## config.mk

```make
export PLATFORM = asap7
export DESIGN_NAME = btn_debounce
export DESIGN_NICKNAME = d
export VERILOG_FILES = /design/src/rtl/btn_pkg.sv /design/src/rtl/btn_debounce_ch.sv /design/src/rtl/btn_debounce.sv
export SDC_FILE = /design/constraint.sdc
export NUM_CORES = 1
export LEC_CHECK = 0
export ABC_AREA = 1
export BUFFER_PORTS_ARGS = -buffer_cell BUFx2_ASAP7_75t_R
export CAP_MARGIN = 25
export CORE_MARGIN = 1.2
export CORE_UTILIZATION = 25
export CORNER = WC
export DETAILED_ROUTE_END_ITERATION = 6
export GPL_ROUTABILITY_DRIVEN = 0
export PLACE_DENSITY = 0.48
export SYNTH_ARGS = -nofsm -noshare
export SYNTH_HDL_FRONTEND = slang
export SYNTH_SLANG_ARGS = --single-unit
```

## constraint.sdc

```tcl
# times in ps, capacitances in fF
create_clock -name clk -period 570 [get_ports clk]
set_input_delay 28.5 -clock clk [delete_from_list [all_inputs] [get_ports clk]]
set_output_delay 28.5 -clock clk [all_outputs]
set_load 10 [all_outputs]
```

## src/rtl/btn_pkg.sv

```systemverilog
// rtl/btn_pkg.sv - shared state encoding and defaults for the button debouncer
package btn_pkg;

    // Per-channel debounce state; values are fixed so the encoding is stable for debug.
    typedef enum logic [1:0] {
        ST_REL  = 2'd0,
        ST_PCHK = 2'd1,
        ST_PRS  = 2'd2,
        ST_RCHK = 2'd3
    } btn_state_t;

    localparam int DEF_N_BTN = 4;

endpackage

```

## src/rtl/btn_debounce_ch.sv

```systemverilog
// rtl/btn_debounce_ch.sv - one button channel: synchronizer, settle-check FSM, long-press timer
module btn_debounce_ch
    import btn_pkg::*;
#(
    parameter int SETTLE_CYCLES = 1000000,
    parameter int LONG_CYCLES   = 100000000
) (
    input  logic i_clk,
    input  logic i_rst,
    input  logic i_raw,
    output logic o_btn,
    output logic o_press,
    output logic o_release,
    output logic o_long
);

    // A settle count of 1 loads zero, so keep at least one counter bit.
    localparam int SW = (SETTLE_CYCLES > 1) ? $clog2(SETTLE_CYCLES) : 1;
    // The long counter saturates at LONG_CYCLES, so it must hold that value.
    localparam int LW = $clog2(LONG_CYCLES + 1);

    localparam logic [SW-1:0] SETTLE_LOAD = SW'(SETTLE_CYCLES - 1);
    localparam logic [LW-1:0] LONG_MAX    = LW'(LONG_CYCLES);
    localparam logic [LW-1:0] LONG_LAST   = LW'(LONG_CYCLES - 1);

    logic            r_s1;
    logic            r_s2;
    btn_state_t      r_state;
    logic [SW-1:0]   r_settle;
    logic [LW-1:0]   r_long_cnt;

    // Two-flop synchronizer; the FSM only ever looks at r_s2.
    always_ff @(posedge i_clk) begin
        if (i_rst) begin
            r_s1 <= 1'b0;
            r_s2 <= 1'b0;
        end else begin
            r_s1 <= i_raw;
            r_s2 <= r_s1;
        end
    end

    // Settle-check FSM with registered level, pulses and long-press flag.
    always_ff @(posedge i_clk) begin
        if (i_rst) begin
            r_state    <= ST_REL;
            r_settle   <= '0;
            r_long_cnt <= '0;
            o_btn      <= 1'b0;
            o_press    <= 1'b0;
            o_release  <= 1'b0;
            o_long     <= 1'b0;
        end else begin
            o_press   <= 1'b0;
            o_release <= 1'b0;
            case (r_state)
                ST_REL: begin
                    o_btn <= 1'b0;
                    if (r_s2) begin
                        r_state  <= ST_PCHK;
                        r_settle <= SETTLE_LOAD;
                    end
                end
                ST_PCHK: begin
                    if (!r_s2) begin
                        r_state <= ST_REL;
                    end else if (r_settle != '0) begin
                        r_settle <= r_settle - 1'b1;
                    end else begin
                        r_state    <= ST_PRS;
                        o_btn      <= 1'b1;
                        o_press    <= 1'b1;
                        r_long_cnt <= '0;
                    end
                end
                ST_PRS: begin
                    o_btn <= 1'b1;
                    if (r_long_cnt != LONG_MAX) begin
                        r_long_cnt <= r_long_cnt + 1'b1;
                    end
                    // The counter steps through LONG_LAST exactly once per hold, and
                    // the flag is sticky until release, so an equality test suffices.
                    if (r_long_cnt == LONG_LAST) begin
                        o_long <= 1'b1;
                    end
                    if (!r_s2) begin
                        r_state  <= ST_RCHK;
                        r_settle <= SETTLE_LOAD;
                    end
                end
                ST_RCHK: begin
                    // Long counter is frozen here; a glitch back to PRS resumes it.
                    if (r_s2) begin
                        r_state <= ST_PRS;
                    end else if (r_settle != '0) begin
                        r_settle <= r_settle - 1'b1;
                    end else begin
                        r_state    <= ST_REL;
                        o_btn      <= 1'b0;
                        o_release  <= 1'b1;
                        o_long     <= 1'b0;
                        r_long_cnt <= '0;
                    end
                end
                default: begin
                    r_state <= ST_REL;
                end
            endcase
        end
    end

endmodule

```

## src/rtl/btn_debounce.sv

```systemverilog
// rtl/btn_debounce.sv - push-button conditioner: N independent debounce channels
module btn_debounce
    import btn_pkg::*;
#(
    parameter int N_BTN         = DEF_N_BTN,
    parameter int SETTLE_CYCLES = 1000000,
    parameter int LONG_CYCLES   = 100000000
) (
    input  logic             clk,
    input  logic             rst,
    input  logic [N_BTN-1:0] btn_raw,
    output logic [N_BTN-1:0] btn_out,
    output logic [N_BTN-1:0] press_pulse,
    output logic [N_BTN-1:0] release_pulse,
    output logic [N_BTN-1:0] long_press
);

    // One fully independent channel per button; equal input timing gives same-edge outputs.
    for (genvar g = 0; g < N_BTN; g++) begin : g_ch
        btn_debounce_ch #(
            .SETTLE_CYCLES(SETTLE_CYCLES),
            .LONG_CYCLES  (LONG_CYCLES)
        ) u_ch (
            .i_clk    (clk),
            .i_rst    (rst),
            .i_raw    (btn_raw[g]),
            .o_btn    (btn_out[g]),
            .o_press  (press_pulse[g]),
            .o_release(release_pulse[g]),
            .o_long   (long_press[g])
        );
    end

endmodule

```

==> qor.yml, run 1 <==
logic_synthesis:
  syn_nets: 1973
  ys_ff_latch: 220
  ys_warn_count: 1
  netlist_area_um2: 234
  syn_area_per_cell_um2: 0.119
  syn_inst: 1967
  synth_cell_types: 35
  ys_seq_area_share_pct: 27.5
global_routing:
  grt_max_degree: 67
  grt_pass1_vias: 14900
  grt_overflow_total: 0
  grt_usage_pct: 5.01
  grt_pass1_wl_um: 7350
die:
  initial_utilization_pct: 25.3
  die_y_um: 33.0
  fp.coreArea_um2: 923
  rows: 112
  die_w_um: 33.0
  dieArea_um2: 1090
  io_pins: 22
clock_network:
  cts_buffers: 17
  htree_num_levels: 1
  clk_latency_ps: 121
  clock-sinks: 220
  clk_pin_slew_worst_paths_ps: 20
  cts_tree: "built"
  clockBufferDepth: 3
  clock-root-buffer: "BUFx8"
sta:
  tns_ps: 0
  fmax_mhz: 1900
  drv_slew: 0
  rsz0062_at_grt: "false"
  worst_slew_pin_slew_ps: 255
  setup_slack_ps: 43.0
  fin_crit_sh_pct: 92.5
  fin_crit_ps: 527
  hold_viol: 0
  fin_skew_ps: 10.5
  setup_viol: 0
  maxSlewHeadroom_pct: 20.4
worst_setup_path:
  reg2reg_setup_slack_ps: 43
  timing.rr.end: "g_ch[1].u_ch.r_settle[13]$_SDFFE_PP0P_"
  path_buf_inv: 2
  cp.arrival_ps: 632
  crit_slowest_cell: "DFFHQNx1"
  cpMostUsedCell: "NAND2x1"
  crit_path_cell_trace: "NAND2x1 -> NOR2x1 -> NAND2x1 -> NOR2x2 -> NAND3x1 -> NOR2x2 -> AOI21x1 -> BUFx6f -> INVx6 -> NAND2x1 -> AOI21x1"
  critical_path.max_stage_delay_ps: 98
  startpoint: "g_ch[1].u_ch.r_settle[6]$_SDFFE_PP0P_"
  path_class: "register to register"
  critPathCaptureType: "register"
  r2r_cells: 11
  start_kind: "register"
  required_ps: 675
  cp_max_fo: 19
  cp.depth: 11
  timing.rr.start: "g_ch[1].u_ch.r_settle[6]$_SDFFE_PP0P_"
  crit_end: "g_ch[1].u_ch.r_settle[13]$_SDFFE_PP0P_"
  critPathTopFamily: "simple AND/OR/NAND/NOR gates"
run:
  drv_cap: 0
pwr:
  p_leak_nw: 2900
  p_total_uw: 857
  intPower_uw: 608
  power_frac_seq_pct: 44.4
  ir_drop_v: 0.00154
  p_per_area_nw_per_um2: 3470
  pwr-share-clk_pct: 36.2
  switching_power_uw: 246
  pwr-share-comb_pct: 19.4
  sw_frac_of_total_pct: 28.7
detailed_routing:
  drc: 0
  dr.pass1.iters: 4
  m2_length_um: 1990
  routedWlPerCell_um: 1.99
  wl_m3_um: 2280
  wl_um: 4500
  routed_via_density: 6.75
  route.m4.wl_um: 164
  num_vias: 15300
  drtIter0Drc: 194
  drtAntennaViolNets: 0
final_layout:
  final_common_cell: "NAND2x1"
  syn_to_final_growth_pct: 5.73
  fin_area_um2: 247
  n_antenna_cell: 0
  final_nets: 1982
  final_cell_mix: "NAND2x1, INVx1, AOI21x1, DFFHQNx1, NOR2x1"
  drive_above_1_share_pct: 17.4
placement:
  io_buffers: 21
  dp_hpwl_um: 3190
  place_ws_ps: 49.3
  placed_cell_area_um2: 240
min_path:
  min_path_type: "input pin to register"
status:
  status: "finished, final reports clean"
## how the worst min path moves through the flow
stage               startpoint                                       to  slack [ps]  cells past startpoint
CTS                 btn_raw[2]             g_ch[2].u_ch.r_s1$_SDFF_PP0_          11                      5
floorplan           btn_raw[0]             g_ch[0].u_ch.r_s1$_SDFF_PP0_          39                      1
detailed placement  btn_raw[2]             g_ch[2].u_ch.r_s1$_SDFF_PP0_          66                      2
global placement    btn_raw[2]             g_ch[2].u_ch.r_s1$_SDFF_PP0_          65                      2
global route        btn_raw[2]             g_ch[2].u_ch.r_s1$_SDFF_PP0_          11                      5
finish                     rst  g_ch[2].u_ch.r_long_cnt[1]$_SDFFE_PP0P_          17                      4
## state kept, by name, summed over array words and instances, names as in the netlist
signal	flops
g_ch.u_ch.r_state	8
g_ch.u_ch.r_s2	4
g_ch.u_ch.r_settle	80
g_ch.u_ch.o_press	4
g_ch.u_ch.r_s1	4
g_ch.u_ch.o_release	4
g_ch.u_ch.r_long_cnt	108
g_ch.u_ch.o_long	4
g_ch.u_ch.o_btn	4
## stage by stage
| step | hold WS [ps] | instances | util [%] |
|---|---|---|---|
| floorplan | 39.5 | 1967 | - |
| global placement | 65.4 | 2224 | 26.0 |
| detailed placement | 66.2 | 2224 | 26.0 |
| CTS | 11.5 | 2265 | 26.8 |
| global route | 11.3 | 2265 | 26.8 |
| finish | 16.6 | 2265 | 26.8 |
## layout make-up
type	count	area [µm²]
fill	4157	676
multi-input combinational	1398	150
sequential	220	64.2
inverter	257	11.5
tap	281	8.19
timing repair buffer	82	6.72
clock buffer	25	6.12
clock inverter	2	0.146
## kinds of logic after synthesis
| group | after synthesis | synth area share, % |
|---|---|---|
| and+or+nand+nor | 801 | 33.9 |
| AOI/OAI and AO/OA | 512 | 24.5 |
| buffers and inverters | 349 | 8.28 |
| DFF | 220 | 27.5 |
| xor gates and xnor gates | 85 | 5.84 |
## synthesized netlist by cell type
cell type	instances	area [µm²]
OR5x1	1	0.117
XNOR2x2	7	1.12
NOR2x2	11	1.60
AO31x2	1	0.233
OR4x1	8	0.816
BUFx3	16	1.40
XOR2x2	77	12.3
AO21x1	75	6.56
INVx6	1	0.117
NAND2x1	287	25.1
NOR3x1	20	3.21
AOI21x1	243	28.3
NAND2x2	13	1.90
INVx3	2	0.146
AOI211x1	2	0.350
BUFx4f	2	0.233
NAND3x1	75	12.0
BUFx2	66	4.81
OR3x1	25	2.19
INVx2	9	0.525
AND4x1	26	2.65
BUFx6f	6	0.875
AND2x4	1	0.146
AND5x1	2	0.233
BUFx12f	2	0.525
NAND3x2	1	0.292
AND3x1	73	6.39
OAI21x1	157	18.3
NOR2x1	181	15.8
DFFHQNx1	220	64.2
INVx1	245	10.7
XOR2x1	1	0.175
OA21x2	34	3.47
OR2x2	9	0.787
AND2x2	68	5.95
## tightest hold or removal path, cell delays in order
cell and delay [ps]:
BUFx2 20, BUFx8 35, BUFx6f 47, AOI21x1 22
## power by group through the flow
stage                     Sequential (mW)  Combinational, mW  Clock (mW)
after floorplan                     0.391              0.152           0
after global placement              0.392              0.165           0
after detailed placement            0.392              0.166           0
after CTS                           0.381              0.168       0.318
after global routing                0.381              0.175       0.330
final                               0.381              0.166       0.310
## repair_timing
action | 4_1_cts | 5_1_grt
setup buffers | 0 | 0
hold buffers | 14 | 0
hold endpoints to repair | 34 | 0
## per-layer routing
layer	track usage (%)	share of wire (%)	vias to the layer above
M1	-	-	6360
M2	12.2	44	8563
M3	10.7	51	309
M4	0.725	3.6	55
M5	0.551	1.5	0
M6	0	0	0
M7	0	0	-
Power figures use the tool's default switching activity.
==> run 2: changes to the inputs <==
--- a/config.mk
+++ b/config.mk
@@ -16,4 +16,6 @@
 export PLACE_DENSITY = 0.48
 export SYNTH_ARGS = -nofsm -noshare
 export SYNTH_HDL_FRONTEND = slang
+export SYNTH_HIERARCHICAL = 1
+export SYNTH_MINIMUM_KEEP_SIZE = 0
 export SYNTH_SLANG_ARGS = --single-unit
==> run 2 against run 1 <==
Compared with the run above: die area rose by 5.9%; sequential power about the same; non-clock buffer count shrank 1; utilization is 0.45 points lower; count of clock-buffer cells in the layout is 1 higher; largest power group unchanged; routed wire length grew 1.9%; critical path type unchanged; largest cell class unchanged; combinational power hardly changed; highest routed layer unchanged.
==> qor.yml, run 2 <==
clock_network:
  clk_latency_ps: 122  # about the same
  clk_pin_slew_worst_paths_ps: 22  # +2 ps
  clock-sinks: 220  # unchanged
  cts_setup_buffers: 0  # unchanged
  htree_num_levels: 1  # unchanged
  clock-root-buffer: "BUFx8"
  cts_tree: "built"
  cts_buffers: 17  # unchanged
  cts_resized: 0
  clockBufferDepth: 3  # unchanged
logic_synthesis:
  synth.most_common_cell: "NAND2x1"
  syn_inst: 2064  # +4.9%
  ys_ff_latch: 220  # unchanged
  netlist_area_um2: 248  # +6.3%
  yosys-top-cells-count: "NAND2x1, INVx1, NOR2x1, AOI21x1, OAI21x1"
  ys_seq_area_share_pct: 25.8  # -1.6 points
  syn_nets: 2070  # +4.9%
  syn_area_per_cell_um2: 0.120  # +1.3%
  ys_warn_count: 36  # +35
  ys.flop_type: "DFFHQNx1"
  yosysTopAreaCellShare_pct: 25.8  # -1.6 points
  async_flop_share_pct: 0  # unchanged
  synth_top_area_cell: "DFFHQNx1"
  synth_cell_types: 29  # -17%
  ys_top_cells_by_area: "DFFHQNx1, NAND2x1, AOI21x1"
worst_setup_path:
  start_kind: "register"
  timing.rr.end: "g_ch[2].u_ch/r_long_cnt[20]$_SDFFE_PP0P_"
  crit_path_cell_trace: "NAND2x2 -> NOR3x2 -> NAND2x2 -> NOR2x2 -> AOI21x1 -> BUFx6f -> OAI21x1 -> AOI21x1"
  cp_max_fo: 14  # -5
  r2r_cells: 8  # -3
  path_class: "register to register"
  reg2reg_setup_slack_ps: 49  # +6 ps
  critPathCaptureType: "register"
  critical_path.max_stage_delay_ps: 107  # +9 ps
  cp.arrival_ps: 610  # -23 ps
  required_ps: 659  # -16 ps
  crit_slowest_cell: "DFFHQNx1"
  timing.rr.start: "g_ch[2].u_ch/r_settle[0]$_SDFFE_PP0P_"
detailed_routing:
  routedWlPerCell_um: 1.93  # -2.7%
  wl_m3_um: 2320  # +1.5%
  route.m4.wl_um: 175  # +6.7%
  drc: 0  # unchanged
  num_vias: 15700  # +2.5%
  drtAntennaViolNets: 0  # unchanged
  m2_length_um: 2020  # +1.7%
  wl_um: 4590  # +1.9%
  dr.pass1.iters: 4  # unchanged
  drtIter0Drc: 173  # -11%
  routed_via_density: 6.60  # -2.2%
pwr:
  ir_drop_v: 0.00238  # +55%
  p_per_area_nw_per_um2: 3390  # -2.2%
  p_leak_nw: 2970  # +2.2%
  p_total_uw: 880  # +2.6%
final_layout:
  syn_to_final_growth_pct: 4.33
  final_nets: 2077  # +4.8%
  fillCellCount: 4402  # +5.9%
  reg_top3: "g_ch.u_ch/r_long_cnt: 108 flops, g_ch.u_ch/r_settle: 80 flops, g_ch.u_ch/r_state: 8 flops"
  final_cell_mix: "NAND2x1, INVx1, NOR2x1, AOI21x1, OAI21x1"
  n_antenna_cell: 0  # unchanged
  largest_register_ffs: 108  # unchanged
  drive_above_1_share_pct: 16.3  # -1.1 points
  final_common_cell: "NAND2x1"
  regMostFlops: "g_ch.u_ch/r_long_cnt"
die:
  initial_utilization_pct: 25.2  # -0.089 points
  fp.coreArea_um2: 984  # +6.7%
  rows: 116  # +3.6%
  die_w_um: 33.9  # +2.9%
  dieArea_um2: 1150  # +5.9%
  io_pins: 22  # unchanged
  die_y_um: 33.9  # +2.9%
global_routing:
  grt_usage_pct: 4.81  # -0.20 points
  grt_pass1_vias: 15500  # +4.0%
  grt_pass1_wl_um: 7520  # +2.4%
  grt_max_degree: 45  # -33%
  grt_overflow_total: 0  # unchanged
min_path:
  worstHoldStart: "rst"
  min_path_cells: 5  # +1
  min_path_type: "input pin to register"
  holdPathEnd: "g_ch[1].u_ch/r_long_cnt[0]$_SDFFE_PP0P_"
sta:
  hold_slack_ps: 11.5  # -5.18 ps
  maxSlewHeadroom_pct: 27.1  # +6.7 points
  fin_crit_sh_pct: 91.3  # -1.1 points
  tns_ps: 0  # unchanged
  rsz0062_at_grt: "false"
  hold_viol: 0  # unchanged
  worst_slew_pin_slew_ps: 233  # -21.5 ps
  drv_slew: 0  # unchanged
  fin_skew_ps: 11.0  # +0.510 ps
  setup_viol: 0  # unchanged
  fin_crit_ps: 521  # -6.47 ps
  fmax_mhz: 1920  # +1.2%
placement:
  dp_hpwl_um: 3380  # +6.0%
  io_buffers: 21  # unchanged
status:
  status: "finished, final reports clean"
run:
  drv_cap: 0  # unchanged
[run 2: changes by cell type in the layout (fill, tap and decap cells not counted), sizes merged, moves of 21 or more]
cell / change
AND3: -39
AO21: -50
INV: +21
NAND2: +71
NOR2: +69
OAI21: +65
[run 2: cell type report]
class                           instances  area (µm²)  area share (%)
Tap cell                              291        8.49            3.27
Multi-Input combinational cell       1474         161            62.0
Sequential cell                       220        64.2            24.8
Clock inverter                          3       0.277           0.107
Timing Repair Buffer                   81        6.58            2.54
Inverter                              277        12.4            4.79
Clock buffer                           26        6.65            2.57
[run 2: layer usage]
layer / GRT usage [%] / vias to the layer above / part of all wire (%)
M6: 0 / 0 / 0
M4: 0.653 / 42 / 3.8
M2: 11.7 / 8759 / 44
M3: 10.2 / 297 / 50
M5: 0.643 / 0 / 1.6
M1: - / 6565 / -
M7: 0 / - / 0
[run 2: power breakdown]
part	internal, mW	leakage (nW)	switching [mW]
clock network	0.192	146	0.143
registers	0.371	562	0.00755
logic	0.0609	2260	0.102
[run 2: per-stage QoR]
stage	utilization [%]	instances	cell area [µm²]	setup slack [ps]
floorplan	-	2064	248	140
CTS	26.3	2372	259	42.6
global placement	25.5	2329	251	60.6
detailed placement	25.5	2329	251	52.9
finish	26.3	2372	259	49.5
global route	26.3	2372	259	16.7
[run 2: worst max-delay path by stage]
stage | start | end | slack [ps]
global placement | g_ch[2].u_ch/r_settle[0]$_SDFFE_PP0P_ | g_ch[2].u_ch/r_long_cnt[20]$_SDFFE_PP0P_ | 61
detailed placement | g_ch[2].u_ch/r_settle[0]$_SDFFE_PP0P_ | g_ch[2].u_ch/r_long_cnt[16]$_SDFFE_PP0P_ | 53
floorplan | g_ch[0].u_ch/r_settle[0]$_SDFFE_PP0P_ | g_ch[0].u_ch/o_btn$_SDFFE_PP0P_ | 140
CTS | g_ch[2].u_ch/r_settle[0]$_SDFFE_PP0P_ | g_ch[2].u_ch/r_long_cnt[14]$_SDFFE_PP0P_ | 43
finish | g_ch[2].u_ch/r_settle[0]$_SDFFE_PP0P_ | g_ch[2].u_ch/r_long_cnt[20]$_SDFFE_PP0P_ | 49
global route | g_ch[2].u_ch/r_settle[0]$_SDFFE_PP0P_ | g_ch[2].u_ch/r_long_cnt[13]$_SDFFE_PP0P_ | 17
[run 2: worst max-delay path, delay by kind of cell (launching register included)]
family          cells  cell delay (ps)
flops               1              107
simple gates        4              175
compound gates      3              126
buf+inv             1               72
[run 2: kinds of logic after synthesis]
kind of cell / after synthesis / share of synthesized area, %
AOI/OAI and AO/OA: 486 / 22.4
and+or+nand+nor: 903 / 36.7
xor gates and xnor gates: 85 / 5.49
buffers and inverters: 370 / 9.52
DFF: 220 / 25.8
[run 2: repair_timing]
| item | in CTS | in global routing |
|---|---|---|
| hold buffers | 14 | 0 |
| endpoints found under the hold margin | 27 | 0 |
| endpoints found under the setup margin | 0 | 0 |
==> run 3: changes to the inputs <==
--- a/config.mk
+++ b/config.mk
@@ -5,7 +5,6 @@
 export SDC_FILE = /design/constraint.sdc
 export NUM_CORES = 1
 export LEC_CHECK = 0
-export ABC_AREA = 1
 export BUFFER_PORTS_ARGS = -buffer_cell BUFx2_ASAP7_75t_R
 export CAP_MARGIN = 25
 export CORE_MARGIN = 1.2
==> run 3 against run 2 <==
Compared with the run above: combinational power is 30% lower; final area decreased by 26%; via count is 23% lower; final cell count down 29%; sequential power is essentially flat; synthesized area decreased by 28%; register-to-register slack worse by 23 ps; worst hold slack improved by 4.8 ps; sequential cell count is the same; setup slack lost 23 ps; critical path depth down 1; critical path type unchanged; die area down 26%.
==> qor.yml, run 3 <==
global_routing:
  grt_overflow_total: 0  # unchanged
  grt_usage_pct: 4.53  # -0.28 points
  grt_max_degree: 34  # -24%
  grt_pass1_wl_um: 5420  # -28%
  grt_pass1_vias: 11400  # -27%
final_layout:
  reg_top3: "g_ch.u_ch/r_long_cnt: 108 flops, g_ch.u_ch/r_settle: 80 flops, g_ch.u_ch/r_state: 8 flops"
  drive_above_1_share_pct: 28.7  # +12 points
  final_nets: 1435  # -31%
  fin_area_um2: 193  # -26%
  final_common_cell: "DFFHQNx1"
  multi_input_area_um2: 100  # -38%
  syn_to_final_growth_pct: 7.41
  fin_util_pct: 27.3  # +0.96 points
  largest_register_ffs: 108  # unchanged
  final_cell_mix: "DFFHQNx1, INVx1, BUFx2, AO21x1, AND3x1"
  n_antenna_cell: 0  # unchanged
  fillCellCount: 3183  # -28%
  area.sequential_um2: 64.2  # unchanged
  regMostFlops: "g_ch.u_ch/r_long_cnt"
die:
  die_y_um: 29.2  # -14%
  die_w_um: 29.2  # -14%
  initial_utilization_pct: 25.4  # +0.17 points
  dieArea_um2: 853  # -26%
  fp.coreArea_um2: 707  # -28%
  io_pins: 22  # unchanged
  rows: 98  # -16%
logic_synthesis:
  yosys.area_share.adder_pct: 0  # unchanged
  syn_inst: 1407  # -32%
  ys_warn_count: 36  # unchanged
  yosys.area_share.simple_pct: 28.6  # -8.1 points
  netlist_area_um2: 180  # -28%
  synth_top_area_cell: "DFFHQNx1"
  synth.most_common_cell: "DFFHQNx1"
  syn_area_per_cell_um2: 0.128  # +6.1%
  ys_seq_area_share_pct: 35.7  # +9.9 points
  async_flop_share_pct: 0  # unchanged
  yosys-top-cells-count: "DFFHQNx1, INVx1, BUFx2, AO21x1, AND3x1"
  synth_xor_area_share_pct: 2.23  # -3.3 points
  synth_cell_types: 36  # +24%
  ys_ff_latch: 220  # unchanged
  syn_nets: 1413  # -32%
  ys_top_cells_by_area: "DFFHQNx1, AO21x1, AND3x1"
  ys.flop_type: "DFFHQNx1"
  yosysTopAreaCellShare_pct: 35.7  # +9.9 points
  synth_compound_area_share_pct: 24.7  # +2.3 points
  synth_comb_area_leader: "simple AND/OR/NAND/NOR gates"
sta:
  drv_slew: 0  # unchanged
  rsz0062_at_grt: "false"
  worst_slew_pin_slew_ps: 230  # -3.56 ps
  fmax_mhz: 1840  # -4.2%
  fin_crit_sh_pct: 95.4  # +4.0 points
  fin_crit_ps: 544  # +23.1 ps
  hold_slack_ps: 16.2  # +4.78 ps
  fin_skew_ps: 11.4  # +0.437 ps
  tns_ps: 0  # unchanged
  maxSlewHeadroom_pct: 28.2  # +1.1 points
  setup_viol: 0  # unchanged
  hold_viol: 0  # unchanged
  setup_slack_ps: 26.4  # -23.1 ps
detailed_routing:
  routed_via_density: 7.18  # +8.7%
  drtAntennaViolNets: 0  # unchanged
  drc: 0  # unchanged
  num_vias: 12100  # -23%
  wl_um: 3310  # -28%
  dr.pass1.iters: 4  # unchanged
  drtIter0Drc: 302  # +75%
  routedWlPerCell_um: 1.96  # +1.6%
clock_network:
  clockBufferDepth: 3  # unchanged
  clock-root-buffer: "BUFx8"
  cts_tree: "built"
  clock-sinks: 220  # unchanged
  cts_buffers: 16  # -1
  clk_latency_ps: 121  # -2 ps
  cts_setup_buffers: 0  # unchanged
  htree_num_levels: 1  # unchanged
  clk_pin_slew_worst_paths_ps: 20  # about the same
worst_setup_path:
  required_ps: 677  # +18 ps
  start_kind: "register"
  path_class: "register to register"
  reg2reg_setup_slack_ps: 26  # -23 ps
  cp.arrival_ps: 651  # +41 ps
  cp_max_fo: 4  # -10
  critPathCaptureType: "register"
placement:
  placed_cell_area_um2: 186  # -26%
  place_ws_ps: 37.1  # -15.8 ps
  io_buffers: 21  # unchanged
  dp_hpwl_um: 2270  # -33%
status:
  status: "finished, final reports clean"
pwr:
  p_per_area_nw_per_um2: 4150  # +22%
  p_leak_nw: 2390  # -20%
  ir_drop_v: 0.00175  # -26%
run:
  drv_cap: 0  # unchanged
min_path:
  min_path_type: "input pin to register"
[run 3: cell count changes after synthesis, moves of 46 or more]
cell	delta
NOR2x1	-184
AND3x1	+48
OR4x1	+46
AO21x1	+58
AOI21x1	-173
XOR2x2	-67
OA211x2	+53
OAI21x1	-187
OR3x1	+58
BUFx2	+58
INVx1	-103
NAND2x1	-283
NAND3x1	-89
[run 3: worst paths after layout]
check | start | end | cells past startpoint
worst max-delay path | g_ch[3].u_ch/r_long_cnt[4]$_SDFFE_PP0P_ | g_ch[3].u_ch/r_long_cnt[26]$_SDFFE_PP0P_ | 7
worst min-delay path | btn_raw[1] | g_ch[1].u_ch/r_s1$_SDFF_PP0_ | 5
worst max register to register | g_ch[3].u_ch/r_long_cnt[4]$_SDFFE_PP0P_ | g_ch[3].u_ch/r_long_cnt[26]$_SDFFE_PP0P_ | 7
worst min register to register | g_ch[1].u_ch/r_s1$_SDFF_PP0_ | g_ch[1].u_ch/r_s2$_SDFF_PP0_ | 1
[run 3: timing repair]
action | in CTS | in global routing
gates resized for setup | 0 | 0
hold buffers | 15 | 0
endpoints found under the hold margin | 23 | 0
[run 3: area by class of cell]
| class | count | share of cell area (%) |
|---|---|---|
| clock buffer | 26 | 3.14 |
| tap | 246 | 3.72 |
| timing repair buffer | 115 | 4.46 |
| clock inverter | 2 | 0.0982 |
| inverter | 154 | 3.49 |
| sequential | 220 | 33.2 |
| multi-input combinational | 922 | 51.9 |
[run 3: where the power goes]
group,internal [mW],switching (mW)
sequential,0.372,0.00854
combinational,0.0498,0.0642
clock,0.171,0.134
[run 3: cell families after synthesis]
family                 after synthesis
AND/OR/NAND/NOR                    538
AO/OA/AOI/OAI                      359
flip-flops                         220
buffers and inverters              265
XOR/XNOR                            25
[run 3: critical path, stage by stage (launching register included)]
cell,delay (ps)
DFFHQNx1,80
OR5x2,91
OR4x2,70
OR2x2,42
OR3x1,59
OR3x1,66
OR5x1,63
OA211x2,58
[run 3: metrics by stage]
step	std cells	power, mW
floorplan	1407	0.496
global placement	1642	0.507
detailed placement	1642	0.507
CTS	1685	0.810
finish	1685	0.802
global route	1685	0.829
[run 3: per-layer routing]
metal / wire (µm) / vias up / track usage (%)
M4: 152 / 43 / 0.948
M1: - / 5036 / -
M2: 1530 / 6709 / 11.6
M5: 57 / 0 / 0.623
M6: 0 / 0 / 0
M3: 1570 / 309 / 8.86
M7: 0 / - / 0
